[src/rtl/fetch_stage_if.sv]
// Instruction-memory request/response bundle between the fetch stage (master)
// and instruction memory (slave).
interface fetch_stage_if;
    logic        req;
    logic [31:0] addr;
    logic        gnt;
    logic        rvalid;
    logic [31:0] rdata;

    modport master (output req, output addr, input gnt, input rvalid, input rdata);
    modport slave  (input req, input addr, output gnt, output rvalid, output rdata);
endinterface

[src/rtl/fetch_stage.sv]
// MIPS instruction-fetch stage: fetch PC, imem handshake, skid buffer, IF/ID register.
// Optional macro FETCH_PERF_EN adds accept and wait-cycle performance counters.
module fetch_stage #(
    parameter logic [31:0] RESET_PC   = 32'h0000_3000,
    parameter logic [31:0] IMEM_BASE  = 32'h0000_3000,
    parameter logic [31:0] IMEM_BYTES = 32'h0000_4000
) (
    input  logic               clk,
    input  logic               rst_n,
    input  logic [31:0]        npc_i,
    input  logic               stall_i,
    input  logic               flush_i,
    output logic [31:0]        pc_o,
    fetch_stage_if.master      imem,
    output logic [31:0]        d_instr_o,
    output logic [31:0]        d_pc_o,
    output logic               d_valid_o,
    output logic               d_adel_o
`ifdef FETCH_PERF_EN
    ,
    output logic [31:0]        perf_fetched_o,
    output logic [31:0]        perf_wait_o
`endif
);

    typedef enum logic [1:0] {
        S_REQ  = 2'd0,
        S_WAIT = 2'd1,
        S_HOLD = 2'd2
    } state_e;

    state_e      state_q, state_d;
    logic [31:0] pc_q, pc_d;
    logic        req_q, req_d;
    logic [31:0] skid_instr_q, skid_instr_d;
    logic        skid_adel_q, skid_adel_d;
    logic [31:0] d_instr_q, d_instr_d;
    logic [31:0] d_pc_q, d_pc_d;
    logic        d_valid_q, d_valid_d;
    logic        d_adel_q, d_adel_d;
    logic        resp_vld_s;
    logic [31:0] resp_instr_s;
    logic        resp_adel_s;
    logic        accept_s;

    function automatic logic pc_legal(input logic [31:0] pc);
        return (pc[1:0] == 2'b00) && (pc >= IMEM_BASE) && ((pc - IMEM_BASE) < IMEM_BYTES);
    endfunction

    // Next-state, response selection, PC advance and IF/ID load
    always_comb begin
        state_d      = state_q;
        pc_d         = pc_q;
        skid_instr_d = skid_instr_q;
        skid_adel_d  = skid_adel_q;
        d_instr_d    = d_instr_q;
        d_pc_d       = d_pc_q;
        d_valid_d    = d_valid_q;
        d_adel_d     = d_adel_q;
        resp_vld_s   = 1'b0;
        resp_instr_s = skid_instr_q;
        resp_adel_s  = skid_adel_q;

        // An illegal PC never reaches memory; it answers at once with an AdEL bubble word.
        case (state_q)
            S_REQ: begin
                if (!pc_legal(pc_q)) begin
                    resp_vld_s   = 1'b1;
                    resp_instr_s = 32'h0000_0000;
                    resp_adel_s  = 1'b1;
                end else if (req_q && imem.gnt) begin
                    state_d = S_WAIT;
                end else begin
                    state_d = S_REQ;
                end
            end
            S_WAIT: begin
                if (imem.rvalid) begin
                    resp_vld_s   = 1'b1;
                    resp_instr_s = imem.rdata;
                    resp_adel_s  = 1'b0;
                end else begin
                    state_d = S_WAIT;
                end
            end
            S_HOLD: begin
                resp_vld_s = 1'b1;
            end
            default: begin
                state_d = S_REQ;
            end
        endcase

        accept_s = resp_vld_s && !stall_i;

        if (accept_s) begin
            pc_d    = npc_i;
            state_d = S_REQ;
        end else if (resp_vld_s && (state_q != S_HOLD)) begin
            skid_instr_d = resp_instr_s;
            skid_adel_d  = resp_adel_s;
            state_d      = S_HOLD;
        end else begin
            pc_d = pc_q;
        end

        if (flush_i) begin
            d_valid_d = 1'b0;
            d_instr_d = 32'h0000_0000;
            d_adel_d  = 1'b0;
        end else if (stall_i) begin
            d_valid_d = d_valid_q;
        end else if (accept_s) begin
            d_instr_d = resp_instr_s;
            d_pc_d    = pc_q;
            d_valid_d = 1'b1;
            d_adel_d  = resp_adel_s;
        end else begin
            d_valid_d = 1'b0;
            d_instr_d = 32'h0000_0000;
        end

        req_d = (state_d == S_REQ) && pc_legal(pc_d);
    end

    // State, PC, skid buffer and IF/ID registers
    always_ff @(posedge clk or negedge rst_n) begin
        if (!rst_n) begin
            state_q      <= S_REQ;
            pc_q         <= RESET_PC;
            req_q        <= 1'b0;
            skid_instr_q <= 32'h0000_0000;
            skid_adel_q  <= 1'b0;
            d_instr_q    <= 32'h0000_0000;
            d_pc_q       <= 32'h0000_0000;
            d_valid_q    <= 1'b0;
            d_adel_q     <= 1'b0;
        end else begin
            state_q      <= state_d;
            pc_q         <= pc_d;
            req_q        <= req_d;
            skid_instr_q <= skid_instr_d;
            skid_adel_q  <= skid_adel_d;
            d_instr_q    <= d_instr_d;
            d_pc_q       <= d_pc_d;
            d_valid_q    <= d_valid_d;
            d_adel_q     <= d_adel_d;
        end
    end

    assign pc_o      = pc_q;
    assign imem.req  = req_q;
    assign imem.addr = pc_q;
    assign d_instr_o = d_instr_q;
    assign d_pc_o    = d_pc_q;
    assign d_valid_o = d_valid_q;
    assign d_adel_o  = d_adel_q;

`ifdef FETCH_PERF_EN
    logic [31:0] perf_fetched_q, perf_fetched_d;
    logic [31:0] perf_wait_q, perf_wait_d;

    // Counter increments; both wrap naturally at 2^32
    always_comb begin
        perf_fetched_d = perf_fetched_q + {31'd0, accept_s};
        perf_wait_d    = perf_wait_q + {31'd0, (state_q == S_WAIT) && !imem.rvalid};
    end

    // Performance counter registers
    always_ff @(posedge clk or negedge rst_n) begin
        if (!rst_n) begin
            perf_fetched_q <= 32'h0000_0000;
            perf_wait_q    <= 32'h0000_0000;
        end else begin
            perf_fetched_q <= perf_fetched_d;
            perf_wait_q    <= perf_wait_d;
        end
    end

    assign perf_fetched_o = perf_fetched_q;
    assign perf_wait_o    = perf_wait_q;
`endif

endmodule

[src/flat_wrapper.sv]
// flat-port wrapper written by rule: the top's interface ports become plain ports
module fetch_stage_flat 
#(
    parameter logic [31:0] RESET_PC   = 32'h0000_3000,
    parameter logic [31:0] IMEM_BASE  = 32'h0000_3000,
    parameter logic [31:0] IMEM_BYTES = 32'h0000_4000
)
  (clk, rst_n, npc_i, stall_i, flush_i, pc_o, d_instr_o, d_pc_o, d_valid_o, d_adel_o, imem_req, imem_addr, imem_gnt, imem_rvalid, imem_rdata);
  fetch_stage_if imem_i ();
  input  logic clk;
  input  logic rst_n;
  input  logic [31:0] npc_i;
  input  logic stall_i;
  input  logic flush_i;
  output logic [31:0] pc_o;
  output logic [31:0] d_instr_o;
  output logic [31:0] d_pc_o;
  output logic d_valid_o;
  output logic d_adel_o;
  output wire logic [$bits(imem_i.req)-1:0] imem_req;
  output wire logic [$bits(imem_i.addr)-1:0] imem_addr;
  input wire logic [$bits(imem_i.gnt)-1:0] imem_gnt;
  input wire logic [$bits(imem_i.rvalid)-1:0] imem_rvalid;
  input wire logic [$bits(imem_i.rdata)-1:0] imem_rdata;
  assign imem_req = imem_i.req;
  assign imem_addr = imem_i.addr;
  assign imem_i.gnt = imem_gnt;
  assign imem_i.rvalid = imem_rvalid;
  assign imem_i.rdata = imem_rdata;
  fetch_stage #(.RESET_PC(RESET_PC), .IMEM_BASE(IMEM_BASE), .IMEM_BYTES(IMEM_BYTES)) u_core (.clk(clk), .rst_n(rst_n), .npc_i(npc_i), .stall_i(stall_i), .flush_i(flush_i), .pc_o(pc_o), .imem(imem_i), .d_instr_o(d_instr_o), .d_pc_o(d_pc_o), .d_valid_o(d_valid_o), .d_adel_o(d_adel_o));
endmodule
[config.mk]
export PLATFORM = asap7
export DESIGN_NAME = fetch_stage_flat
export DESIGN_NICKNAME = d
export VERILOG_FILES = /design/src/rtl/fetch_stage_if.sv /design/src/rtl/fetch_stage.sv /design/src/flat_wrapper.sv
export SDC_FILE = /design/constraint.sdc
export NUM_CORES = 1
export LEC_CHECK = 0
export ABC_AREA = 1
export BUFFER_PORTS_ARGS = -buffer_cell BUFx2_ASAP7_75t_R
export CAP_MARGIN = 30
export CORE_ASPECT_RATIO = 0.9
export CORE_MARGIN = 1
export CORE_UTILIZATION = 35
export CORNER = TC
export DETAILED_ROUTE_END_ITERATION = 7
export MAX_ROUTING_LAYER = M5
export PLACE_DENSITY = 0.68
export SKIP_CTS_REPAIR_TIMING = 1
export SYNTH_ARGS = -nofsm -noshare
export SYNTH_HDL_FRONTEND = slang
export SYNTH_SLANG_ARGS = --single-unit
[constraint.sdc]
# times in ps, capacitances in fF
create_clock -name clk -period 345 [get_ports clk]
set_input_delay 69 -clock clk [delete_from_list [all_inputs] [get_ports clk]]
set_output_delay 69 -clock clk [all_outputs]
set_load 2 [all_outputs]
After elaboration in Yosys (flattened, before gate mapping)
Cells that the tools add are included.
{"block": "classes", "n_addsub": 2, "mul": 0, "n_div": 0, "n_lt_le_gt_ge": 4, "eq_ne": 4, "n_shift": 0, "mux": 25, "n_bitwise": 3, "n_reduce_logical": 17}
{"op": "$mux 32", "count": 6}
{"op": "$ge 32x14->1 const B", "count": 2}
{"op": "$lt 32x15->1 const B", "count": 2}
{"op": "$pmux 32 s2", "count": 1}
{"op": "$sub 32x14->32 const B", "count": 2}
{"op": "$mux 1", "count": 11}
{"op": "$logic_and 1x1->1", "count": 8}
{"op": "$logic_not 2->1", "count": 4}
{"op": "$mux 2", "count": 4}
{"op": "$pmux 2 s3", "count": 1}
{"op": "$reduce_and 2->1", "count": 2}
{"op": "$not 1->1", "count": 3}
{"op": "$pmux 1 s3", "count": 1}
{"op": "$reduce_and 3->1", "count": 1}
{"op": "$eq 2x1->1 const B", "count": 1}
{"op": "$eq 2x2->1 const B", "count": 1}
{"op": "$ne 2x1->1 const B", "count": 1}
{"op": "$ne 2x2->1 const B", "count": 1}
{"op": "$pmux 1 s2", "count": 1}
{"op": "$reduce_bool 2->1", "count": 1}
{"op": "$logic_not 1->1", "count": 1}
{"block": "totals", "reg_bits": 134, "latch_bits": 0, "ramBits": 0, "romBits": 0, "inputBits": 70, "out_inout_bits": 131, "word_cells": 64, "memories": 0}

Logic depth before layout (Yosys ltp)
Gate-level depths: netlist of the first run.
{"block": "depth", "ltp_word": 11, "depth_mapped": 15, "depth_no_buf": 14}

Worst setup path after synthesis of the first run
No wires, ideal clock.
{"block": "synth_path", "kind": "reg-to-reg", "start": "register u_core.pc_q[14] (netlist: u_core.imem.addr[14])", "end": "register u_core.req_q (netlist: u_core.imem.req)", "setup_ps": 22.9, "t_arrival_ps": 338.5, "required_ps": 322.1, "path_slack_ps": -16.4, "path_stages_with_launch": 14, "period_less_slack_ps": 361.4, "path_cell_list": "DFFASRHQNx1 -> NAND2x2 -> NOR2x2 -> XOR2x1 -> NAND2x1 -> NOR2x1 -> AOI21x1 -> NAND2x2 -> BUFx2 -> OAI21x1 -> NOR2x1 -> NOR3x1 -> NAND2x1 -> NOR3x1"}
{"block": "synth_between", "elab_chain_cells": 11}
{"element": "from (decl)", "line": "fetch_stage.sv:33", "rtl": "logic [31:0] pc_q, pc_d;"}
{"element": "from (signal assigned)", "line": "fetch_stage.sv:140", "rtl": "pc_q <= pc_d;"}
{"element": "$sub 32x14->32 or $ge 32x14->1 (tied branches)", "line": "fetch_stage.sv:47", "rtl": "return (pc[1:0] == 2'b00) && (pc >= IMEM_BASE) && ((pc - IMEM_BASE) < IMEM_BYTES);"}
{"element": "$lt 32x15->1 or $logic_and 1x1->1 (tied branches)", "line": "fetch_stage.sv:47"}
{"element": "$logic_and 1x1->1", "line": "fetch_stage.sv:47"}
{"element": "$mux 1", "line": "fetch_stage.sv:67", "rtl": "if (!pc_legal(pc_q)) begin"}
{"element": "$pmux 1 s3", "line": "fetch_stage.sv:65", "rtl": "case (state_q)"}
{"element": "$logic_and 1x1->1", "line": "fetch_stage.sv:94", "rtl": "accept_s = resp_vld_s && !stall_i;"}
{"element": "$mux 32", "line": "fetch_stage.sv:96", "rtl": "if (accept_s) begin"}
{"element": "$sub 32x14->32 (tied with other cells)", "line": "fetch_stage.sv:47"}
{"element": "$lt 32x15->1 or $logic_and 1x1->1 (tied branches)", "line": "fetch_stage.sv:47"}
{"element": "$logic_and 1x1->1", "line": "fetch_stage.sv:47"}
{"element": "$logic_and 1x1->1 *", "line": "fetch_stage.sv:123", "rtl": "req_d = (state_d == S_REQ) && pc_legal(pc_d);"}
{"element": "named net u_core.req_d", "line": "fetch_stage.sv:34", "rtl": "logic req_q, req_d;"}
{"element": "to (signal assigned)", "line": "fetch_stage.sv:141", "rtl": "req_q <= req_d;"}
{"element": "to (decl)", "line": "fetch_stage.sv:34"}
Mark *: on every way through the listed nets, which the timed path passes. The rest lies on a longest branch.
A chain may end at the register's enable or synchronous reset.

Worst setup path in the final report of the first run
Ends and elaborated chain as after synthesis.

==> results of run 1 <==
## power breakdown
group,switching [mW],total (mW),internal (mW)
clock network,0.221,0.451,0.230
registers,0.0135,0.353,0.340
logic,0.137,0.231,0.0941
## kinds of logic (layout without fill, tap and decap cells)
group | after synthesis | in the layout | share of synthesized area (%)
XOR/XNOR | 2 | 2 | 0.326
flip-flops | 134 | 134 | 49.4
AND/OR/NAND/NOR | 198 | 198 | 17.6
AO/OA/AOI/OAI | 196 | 196 | 19.8
buffers and inverters | 246 | 459 | 12.9
other | 1 | 134 | 0.0425
## worst max-delay path, delay by kind of cell (launching register included)
family | cells | cell delay (ps)
AO/OA/AOI/OAI | 3 | 52
XOR/XNOR | 1 | 32
AND/OR/NAND/NOR | 7 | 129
buffers and inverters | 2 | 54
flip-flops | 1 | 78
## per-stage QoR
stage          util [%]  power, mW  setup slack, ps  TNS, ps
5_1_grt            46.3       1.07            -24.1     -506
3_5_place_dp       43.9      0.589            -11.7     -183
6_report           46.3       1.04            -10.8     -121
3_3_place_gp       43.9      0.589            -5.47    -80.3
4_1_cts            45.9       1.04            -15.4     -319
2_1_floorplan         -      0.505            -8.34    -8.34
## flip-flops by register name, indices dropped and copies added, names as in the netlist
signal	cells
u_core.d_instr_o	32
u_core.d_pc_o	32
u_core.imem.addr	32
u_core.skid_instr_q	32
u_core.state_q	2
u_core.d_adel_o	1
u_core.d_valid_o	1
u_core.imem.req	1
u_core.skid_adel_q	1
## layout make-up
class	count	share of cell area [%]
repair buffers	259	15.8
flip-flops and latches	134	38.2
multi-input cells	396	29.2
clock inverters	14	1.57
inverters	168	5.58
tie cells	134	4.41
well taps	118	2.59
clock buffers	18	2.59
## worst paths after layout
check	startpoint	endpoint	slack, ps
max	u_core.imem.addr[14]$_DFF_PN0_	u_core.imem.req$_DFF_PN0_	-11
min	npc_i[17]	u_core.imem.addr[17]$_DFF_PN0_	5
max reg2reg	u_core.imem.addr[14]$_DFF_PN0_	u_core.imem.req$_DFF_PN0_	-11
min reg2reg	u_core.d_instr_o[2]$_DFFE_PN0P_	u_core.d_instr_o[2]$_DFFE_PN0P_	67
max in group asynchronous	rst_n	u_core.imem.req$_DFF_PN0_	217
min in group asynchronous	rst_n	u_core.d_instr_o[26]$_DFFE_PN0P_	15
## layer usage
| metal | GRT usage (%) | up-vias | routed length [um] |
|---|---|---|---|
| M7 | - | - | 0 |
| M6 | - | 0 | 0 |
| M5 | 2.42 | 0 | 89 |
| M4 | 2.69 | 97 | 276 |
| M3 | 15.3 | 598 | 1140 |
| M2 | 20.5 | 4348 | 1020 |
| M1 | - | 2988 | - |
## placed cells by master (no fill, tap or decap), types with 4 or more instances in the layout
master | netlist | layout
NOR2x1 | 56 | 55
BUFx10 | 0 | 18
AND2x2 | 37 | 37
BUFx2 | 74 | 202
INVx1 | 167 | 163
AND3x1 | 44 | 44
AO32x1 | 32 | 32
AO21x1 | 88 | 87
NAND2x1 | 19 | 19
TIEHIx1 | 1 | 134
OA211x2 | 21 | 21
AOI21x1 | 5 | 5
OR3x1 | 32 | 32
OAI21x1 | 47 | 47
INVx6 | 0 | 5
NOR2x2 | 3 | 4
DFFASRHQNx1 | 134 | 134
BUFx6f | 2 | 15
INVx2 | 1 | 5
BUFx3 | 1 | 39
==> metrics.md, run 1 <==
| Metric | Value |
|---|---|
| Status | `finished with violations` |
| Violations in the final reports | `negative setup slack` |
| Endpoints failing setup | `19` |
| Initial DRC Count | `150` |
| DIE WIDTH | `20.1 um` |
| Residual DRC count | `0` |
| H-Tree Depth | `4` |
| Worst EP required | `424 ps` |
| Async SR Flop Fraction | `100%` |
| Vias per cell | `6.47` |
| # diodes | `0` |
| Largest net degree at the start of global routing | `47` |
| Initial Util | `35.8%` |
| Core area | `287 sq um` |
| Distinct cell type count after synthesis | `27` |
| Clock sink count | `134` |
| CTS tree | `done` |
| Worst hold path type | `input port to flop` |
| GP Congestion | `0.596` |
| Finished Cell Area | `133 sq um` |
| Seq cells post-synth | `134` |
| Placed inst area | `126 sq um` |
| Fill cells | `1535` |
| HPWL after DPL | `1840 um` |
| Skew-Pair Late Insertion Delay | `84 ps` |
| Worst slew margin | `53.4%` |
| First-pass GRT wire length | `3910 um` |
| Die footprint | `367 sq um` |
| Storage cell area | `50.8 sq um` |
| Ys flop type | `DFFASRHQNx1` |
| Period minus WS final | `356 ps` |
| Hold Vio Cnt, Final | `0` |
| Fin crit share | `103%` |
| Critical Path End Type | `flop` |
| Synth cell count leaders | `INVx1 (167), DFFASRHQNx1 (134), AO21x1 (88)` |
| Synth Instances | `777` |
| Clock Skews | `6.33 ps` |
| Top post-synthesis cells by area | `DFFASRHQNx1 (49%), AO21x1 (7.5%), INVx1 (7.1%)` |
| Number of global-route vias before repair | `7452` |
| CP Cell Sequence | `NAND2x2, NOR2x2, XOR2x1, NAND3x2, OAI21x1, BUFx6f, BUFx3, OAI21x1, OAI21x1, NAND2x1, NOR3x1, NAND2x1, NOR3x1` |
| Count leader, synth | `INVx1` |
| Yosys top cell area share | `49.4%` |
| Final worst setup slack | `-10.8 ps` |
| CTS Buf Count | `17` |
| Global route overflow | `0` |
| Crit path kind | `flop to flop` |
| Finished Layout Cells | `1241` |
| Final wirelength | `2530 um` |
| Count of final max-slew check failures | `0` |
| Crit path launch type | `flop` |
| IO Count | `201` |
| Routed Antenna Nets | `0` |
| Yosys warnings | `1` |
| Max Fclk | `2810 MHz` |
| # rows | `59` |
| Slew @ Worst Pin | `149 ps` |
| Data arrival, critical path | `435 ps` |
| Max capacitance violation total | `0` |
| Port-buffer cells | `200` |
| Critical path's largest stage delay | `78 ps` |
| PwrDens | `7790 nW/um^2` |
| Area grow syn2layout | `29.2%` |
| Die Ht | `18.3 um` |
| Total GRT Usage | `10.8%` |
| Crit path top cell by count | `OAI21x1` |
| Slowest-stage cell, CP | `DFFASRHQNx1` |
| CTS root buf | `BUFx4` |
| Worst Hold Margin | `5.31 ps` |
| Placed cell count | `1202` |
| Mapped cell area | `103 sq um` |
| Wire per inst | `2.04 um` |
| Vias | `8031` |
| Clock slew at reported path FFs | `17 ps` |
| CTS Buffer Depth | `2` |
| Pleak | `98.1 nW` |
| Fraction of layout cells with a size suffix above 1 | `32.5%` |
| Mapped Avg Cell Area | `0.132 sq um` |
| Pre-Repair DR Iteration Count | `4` |
| Seq/Total Area, Yosys | `49.4%` |
| Worst Hold Depth | `3` |
| FF-to-FF path depth | `13` |
| Max IR drop VDD | `3.36 mV` |
| Biggest area consumer among synthesized cells | `DFFASRHQNx1` |
| RSZ-0062 raised after global routing | `true` |
| Critical Path Fanout Max | `14` |
| Layout net count | `1180` |
| Footprint of the multi-input gates | `38.9 sq um` |
Note: power is estimated with default switching activity, not from simulation.
==> inputs of run 2 (changes only) <==
--- a/config.mk
+++ b/config.mk
@@ -10,11 +10,11 @@
 export CAP_MARGIN = 30
 export CORE_ASPECT_RATIO = 0.9
 export CORE_MARGIN = 1
-export CORE_UTILIZATION = 35
+export CORE_UTILIZATION = 49
 export CORNER = TC
 export DETAILED_ROUTE_END_ITERATION = 7
 export MAX_ROUTING_LAYER = M5
-export PLACE_DENSITY = 0.68
+export PLACE_DENSITY = 0.86
 export SKIP_CTS_REPAIR_TIMING = 1
 export SYNTH_ARGS = -nofsm -noshare
 export SYNTH_HDL_FRONTEND = slang
==> run 2 against run 1 <==
Net effect: the run still ends with negative setup slack unresolved; highest routed layer unchanged; non-clock buffer count decreased by 4; largest power group unchanged; clock skew is essentially flat; clock power is 6.4% higher.
==> metrics.md, run 2 (synthesized netlist as in run 1, its figures left out) <==
| Metric | Value |
|---|---|
| Power consumption | `1.06 mW` |
| PwrDens | `8060 nW/um^2` |
| Clock Skews | `6.28 ps` |
| Initial DRC Count | `193` |
| NetSw | `354 uW` |
| # diodes | `0` |
| Pleak | `97.8 nW` |
| Data arrival, critical path | `417 ps` |
| Layout net count | `1176` |
| Pre-Repair DR Iteration Count | `4` |
| Footprint of the multi-input gates | `38.9 sq um` |
| Slew @ Worst Pin | `162 ps` |
| Global route overflow | `0` |
| Worst Hold Margin | `4.79 ps` |
| Max capacitance violation total | `0` |
| Clock Power Share | `45.2%` |
| Die Ht | `15.7 um` |
| Most frequent cells in the layout | `BUFx2 (206), INVx1 (165), DFFASRHQNx1 (134), TIEHIx1 (134), AO21x1 (88)` |
| Endpoints failing setup | `32` |
| Critical Path Fanout Max | `8` |
| Largest net degree at the start of global routing | `50` |
| Period minus WS final | `353 ps` |
| Crit path launch type | `flop` |
| Count of final max-slew check failures | `0` |
| Max IR drop VDD | `3.48 mV` |
| Combinational share of power | `21.6%` |
| FF-to-FF path depth | `14` |
| Fraction of layout cells with a size suffix above 1 | `32.1%` |
| M2 wire length | `811 um` |
| Core area | `206 sq um` |
| Fin crit share | `102%` |
| Max Fclk | `2830 MHz` |
| DIE WIDTH | `17.3 um` |
| Origin of the worst min-delay path | `npc_i[28]` |
| Reg power frac | `33.3%` |
| CTS Buf Count | `17` |
| Critical Path End Type | `flop` |
| CTS root buf | `BUFx4` |
| Wire per inst | `2.01 um` |
| DR WL M4 | `283 um` |
| Worst Hold Depth | `3` |
| Port-buffer cells | `200` |
| Final wirelength | `2450 um` |
| RSZ-0062 raised after global routing | `true` |
| Placed inst area | `125 sq um` |
| Die footprint | `272 sq um` |
| Total GRT Usage | `14.2%` |
| CTS tree | `done` |
| Hold Vio Cnt, Final | `0` |
| Violations in the final reports | `negative setup slack` |
| Clock slew at reported path FFs | `17 ps` |
| Skew-Pair Late Insertion Delay | `85 ps` |
| Routed Antenna Nets | `0` |
| Reg2reg setup slack | `-8 ps` |
| Number of global-route vias before repair | `7807` |
| Status | `finished with violations` |
| Clock sink count | `134` |
| Initial Util | `50.0%` |
| Int Pwr | `710 uW` |
| Sum Neg Setup Slack | `-130 ps` |
| Reg2reg start | `u_core.imem.addr[30]$_DFF_PN0_` |
| Finished Cell Area | `132 sq um` |
| Final worst setup slack | `-8.08 ps` |
| CTS Buffer Depth | `2` |
| GP Congestion | `0.594` |
| # rows | `50` |
| HPWL after DPL | `1800 um` |
| Storage cell area | `50.8 sq um` |
| Worst EP required | `408 ps` |
| First-pass GRT wire length | `3830 um` |
| Top layer in use | `M5` |
| Crit path kind | `flop to flop` |
| Hold EP | `u_core.imem.addr[28]$_DFF_PN0_` |
| Worst slew margin | `49.4%` |
| H-Tree Depth | `4` |
| Routed length on M3 | `1210 um` |
| Crit Reg-Reg Endpoint | `u_core.imem.req$_DFF_PN0_` |
| Residual DRC count | `0` |
| Layout Utilization | `64.2%` |
| Switching Fraction | `33.2%` |
| Fill cells | `1044` |
| Worst hold path type | `input port to flop` |
| IO Count | `201` |
| Most common cell after layout, fill and taps aside | `BUFx2` |
| Vias per cell | `6.63` |
| Area grow syn2layout | `28.3%` |
| Vias | `8081` |
[run 2: cell types whose count changed in the layout (fill, tap and decap cells not counted), sizes merged]
cell,change
INV,-2
CKINVDC,-2
[run 2: worst max-delay path, cell delays in order, from the launching register on]
cell and delay [ps]:
DFFASRHQNx1 65, NAND2x1 22, NOR2x1 16, NAND2x1 21, NOR2x2 20, NAND2x1 19, NOR2x1 13, AOI21x1 19
NAND2x2 19, BUFx6f 28, OAI21x1 23, NOR2x1 21, NOR3x1 18, NAND2x1 13, NOR3x1 11
[run 2: cell type report]
cell class              count  area share (%)
flip-flops and latches    134            38.5
multi-input cells         396            29.5
repair buffers            255            15.6
inverters                 168            5.60
tie cells                 134            4.44
clock buffers              22            3.30
well taps                 100            2.21
clock inverters            10           0.917
[run 2: metal layers]
metal / GRT usage (%) / up-vias
M5: 4.59 / 0
M7: - / -
M6: - / 0
M1: - / 2980
M3: 21.7 / 656
M4: 3.19 / 157
M2: 24.2 / 4288
[run 2: worst max-delay path by stage]
stage                                               from                   endpoint  slack (ps)  depth (start not counted)
final                     u_core.imem.addr[30]$_DFF_PN0_  u_core.imem.req$_DFF_PN0_          -8                         14
after global routing      u_core.imem.addr[30]$_DFF_PN0_  u_core.imem.req$_DFF_PN0_         -18                         15
after CTS                 u_core.imem.addr[15]$_DFF_PN0_  u_core.imem.req$_DFF_PN0_         -11                         14
after detailed placement  u_core.imem.addr[15]$_DFF_PN0_  u_core.imem.req$_DFF_PN0_          -5                         13
after global placement    u_core.imem.addr[30]$_DFF_PN0_  u_core.imem.req$_DFF_PN0_           2                         15
after floorplan           u_core.imem.addr[14]$_DFF_PN0_  u_core.imem.req$_DFF_PN0_          -8                         12
[run 2: through the flow]
step,instances,setup slack [ps]
finish,1219,-8.08
global route,1219,-18.1
CTS,1210,-10.8
detailed placement,1178,-4.96
global placement,1178,1.55
floorplan,910,-8.34
[run 2: power by group through the flow]
stage | clock network, mW | registers [mW] | logic, mW
global route | 0.500 | 0.355 | 0.241
detailed placement | 0 | 0.361 | 0.225
floorplan | 0 | 0.361 | 0.144
CTS | 0.484 | 0.354 | 0.226
global placement | 0 | 0.360 | 0.223
finish | 0.480 | 0.354 | 0.229
==> inputs of run 3 (changes only) <==
--- a/config.mk
+++ b/config.mk
@@ -15,6 +15,7 @@
 export DETAILED_ROUTE_END_ITERATION = 7
 export MAX_ROUTING_LAYER = M5
 export PLACE_DENSITY = 0.86
+export RECOVER_POWER = 100
 export SKIP_CTS_REPAIR_TIMING = 1
 export SYNTH_ARGS = -nofsm -noshare
 export SYNTH_HDL_FRONTEND = slang
==> run 3 against run 2 <==
Net effect: the run still ends with negative setup slack unresolved; die area is the same; critical path type unchanged; largest cell class unchanged; clock skew is 0.11 ps higher; hold slack worse by 0.13 ps.
==> metrics.md, run 3 (synthesized netlist as in run 1, its figures left out) <==
| Metric | Value |
|---|---|
| Status | `finished with violations` |
| Violations in the final reports | `negative setup slack` |
| Total GRT Usage | `14.2%` |
| Vias per cell | `6.66` |
| H-Tree Depth | `4` |
| Hold Vio Cnt, Final | `0` |
| Skew-Pair Late Insertion Delay | `85 ps` |
| Die footprint | `272 sq um` |
| Clock Skews | `6.39 ps` |
| Worst EP required | `410 ps` |
| Max Fclk | `2840 MHz` |
| Crit Reg-Reg Endpoint | `u_core.d_pc_o[29]$_DFFE_PN0P_` |
| Power consumption | `1.06 mW` |
| Routed length on M3 | `1210 um` |
| CTS Buffer Depth | `2` |
| Worst slew margin | `23.1%` |
| Critical Path Fanout Max | `42` |
| PwrDens | `8070 nW/um^2` |
| Reg2reg start | `u_core.imem.addr[14]$_DFF_PN0_` |
| Most common cell after layout, fill and taps aside | `BUFx2` |
| Setup crit end | `u_core.d_pc_o[29]$_DFFE_PN0P_` |
| Most frequent cells in the layout | `BUFx2 (213), INVx1 (165), DFFASRHQNx1 (134), TIEHIx1 (134), AO21x1 (88)` |
| Data arrival, critical path | `418 ps` |
| Die Ht | `15.7 um` |
| Fill cells | `1048` |
| DIE WIDTH | `17.3 um` |
| Count of final max-slew check failures | `0` |
| Finished Layout Cells | `1219` |
| Clock slew at reported path FFs | `17 ps` |
| Area grow syn2layout | `28.1%` |
| DR WL M4 | `282 um` |
| FF-to-FF path depth | `10` |
| Clock sink count | `134` |
| GP Congestion | `0.594` |
| Max capacitance violation total | `0` |
| Wire per inst | `2.02 um` |
| # rows | `50` |
| Fraction of layout cells with a size suffix above 1 | `32.1%` |
| M2 wire length | `824 um` |
| Pleak | `97.4 nW` |
| Layout net count | `1176` |
| Initial Util | `50.0%` |
| Placed cell count | `1178` |
| Max IR drop VDD | `3.47 mV` |
| Core area | `206 sq um` |
| Crit path launch type | `flop` |
| Largest net degree at the start of global routing | `50` |
| Worst setup path start | `u_core.imem.addr[14]$_DFF_PN0_` |
| RSZ-0062 raised after global routing | `true` |
| Critical Path End Type | `flop` |
| Worst hold path type | `input port to flop` |
| Reg2reg setup slack | `-7 ps` |
| Crit path kind | `flop to flop` |
| Initial DRC Count | `164` |
| IO Count | `201` |
| CTS tree | `done` |
| Final wirelength | `2460 um` |
| Routed Antenna Nets | `0` |
| CTS Buf Count | `17` |
| Residual DRC count | `0` |
| Port-buffer cells | `200` |
| HPWL after DPL | `1800 um` |
| Global route overflow | `0` |
| CTS root buf | `BUFx4` |
| Period minus WS final | `352 ps` |
| First-pass GRT wire length | `3830 um` |
| Endpoints failing setup | `32` |
| Pre-Repair DR Iteration Count | `4` |
| # diodes | `0` |
| Fin crit share | `102%` |
| Slew @ Worst Pin | `246 ps` |
| Final worst setup slack | `-7.48 ps` |
| Vias | `8119` |
| Number of global-route vias before repair | `7807` |
==> run 3: cell types whose count changed in the layout (fill, tap and decap cells not counted) <==
cell	delta
BUFx2	+7
BUFx3	-5
BUFx4	-1
BUFx6f	-1
==> run 3: final cells by class <==
cell class                 count  area (sq um)  share of cell area, %
clock buffer                  22          4.36                   3.31
timing repair buffer         255          20.4                   15.5
tap                          100          2.92                   2.21
inverter                     168          7.39                   5.61
clock inverter                10          1.21                  0.918
tie                          134          5.86                   4.45
multi-input combinational    396          38.9                   29.5
sequential                   134          50.8                   38.5
==> run 3: routing by layer <==
| layer | part of all wire, % | GRT usage (%) | vias to the layer above |
|---|---|---|---|
| M6 | 0 | - | 0 |
| M4 | 11 | 3.19 | 155 |
| M3 | 49 | 21.7 | 675 |
| M2 | 33 | 24.2 | 4309 |
| M1 | - | - | 2980 |
| M5 | 6.0 | 4.59 | 0 |
| M7 | 0 | - | - |
==> run 3: stage by stage <==
step / hold WS [ps] / instance area [sq um] / util (%) / setup TNS [ps] / setup WS, ps
6_report: 4.66 / 132 / 64.1 / -146 / -7.48
5_1_grt: 0.719 / 132 / 64.1 / -515 / -18.1
4_1_cts: 2.48 / 131 / 63.7 / -267 / -10.8
3_5_place_dp: 67.7 / 125 / 61.0 / -70.6 / -4.96
3_3_place_gp: 67.1 / 125 / 61.0 / 0 / 1.55
2_1_floorplan: 42.3 / 109 / - / -8.34 / -8.34
==> run 3: where the power goes <==
part | leakage (nW) | switching [mW] | internal [mW] | total, mW
registers | 21.0 | 0.0137 | 0.340 | 0.354
clock network | 7.74 | 0.204 | 0.277 | 0.481
logic | 68.6 | 0.137 | 0.0919 | 0.229
==> run 3: critical path, stage by stage, from the launching register on <==
cell and delay (ps):
DFFASRHQNx1 75, NAND2x2 21, NOR2x2 15, XOR2x1 32, NAND3x2 23, OAI21x1 20, BUFx6f 27, NOR2x2 21
BUFx24 34, AND3x1 33, AO21x1 17
==> run 3: how the worst min path moves through the flow <==
| stage | endpoint | cells past startpoint | from |
|---|---|---|---|
| 2_1_floorplan | u_core.imem.addr[12]$_DFF_PN1_ | 0 | rst_n |
| 3_3_place_gp | u_core.d_instr_o[12]$_DFFE_PN0P_ | 2 | u_core.d_instr_o[12]$_DFFE_PN0P_ |
| 3_5_place_dp | u_core.d_instr_o[14]$_DFFE_PN0P_ | 2 | u_core.d_instr_o[14]$_DFFE_PN0P_ |
| 4_1_cts | u_core.imem.addr[29]$_DFF_PN0_ | 3 | npc_i[29] |
| 5_1_grt | u_core.imem.addr[28]$_DFF_PN0_ | 3 | npc_i[28] |
| 6_report | u_core.imem.addr[28]$_DFF_PN0_ | 3 | npc_i[28] |
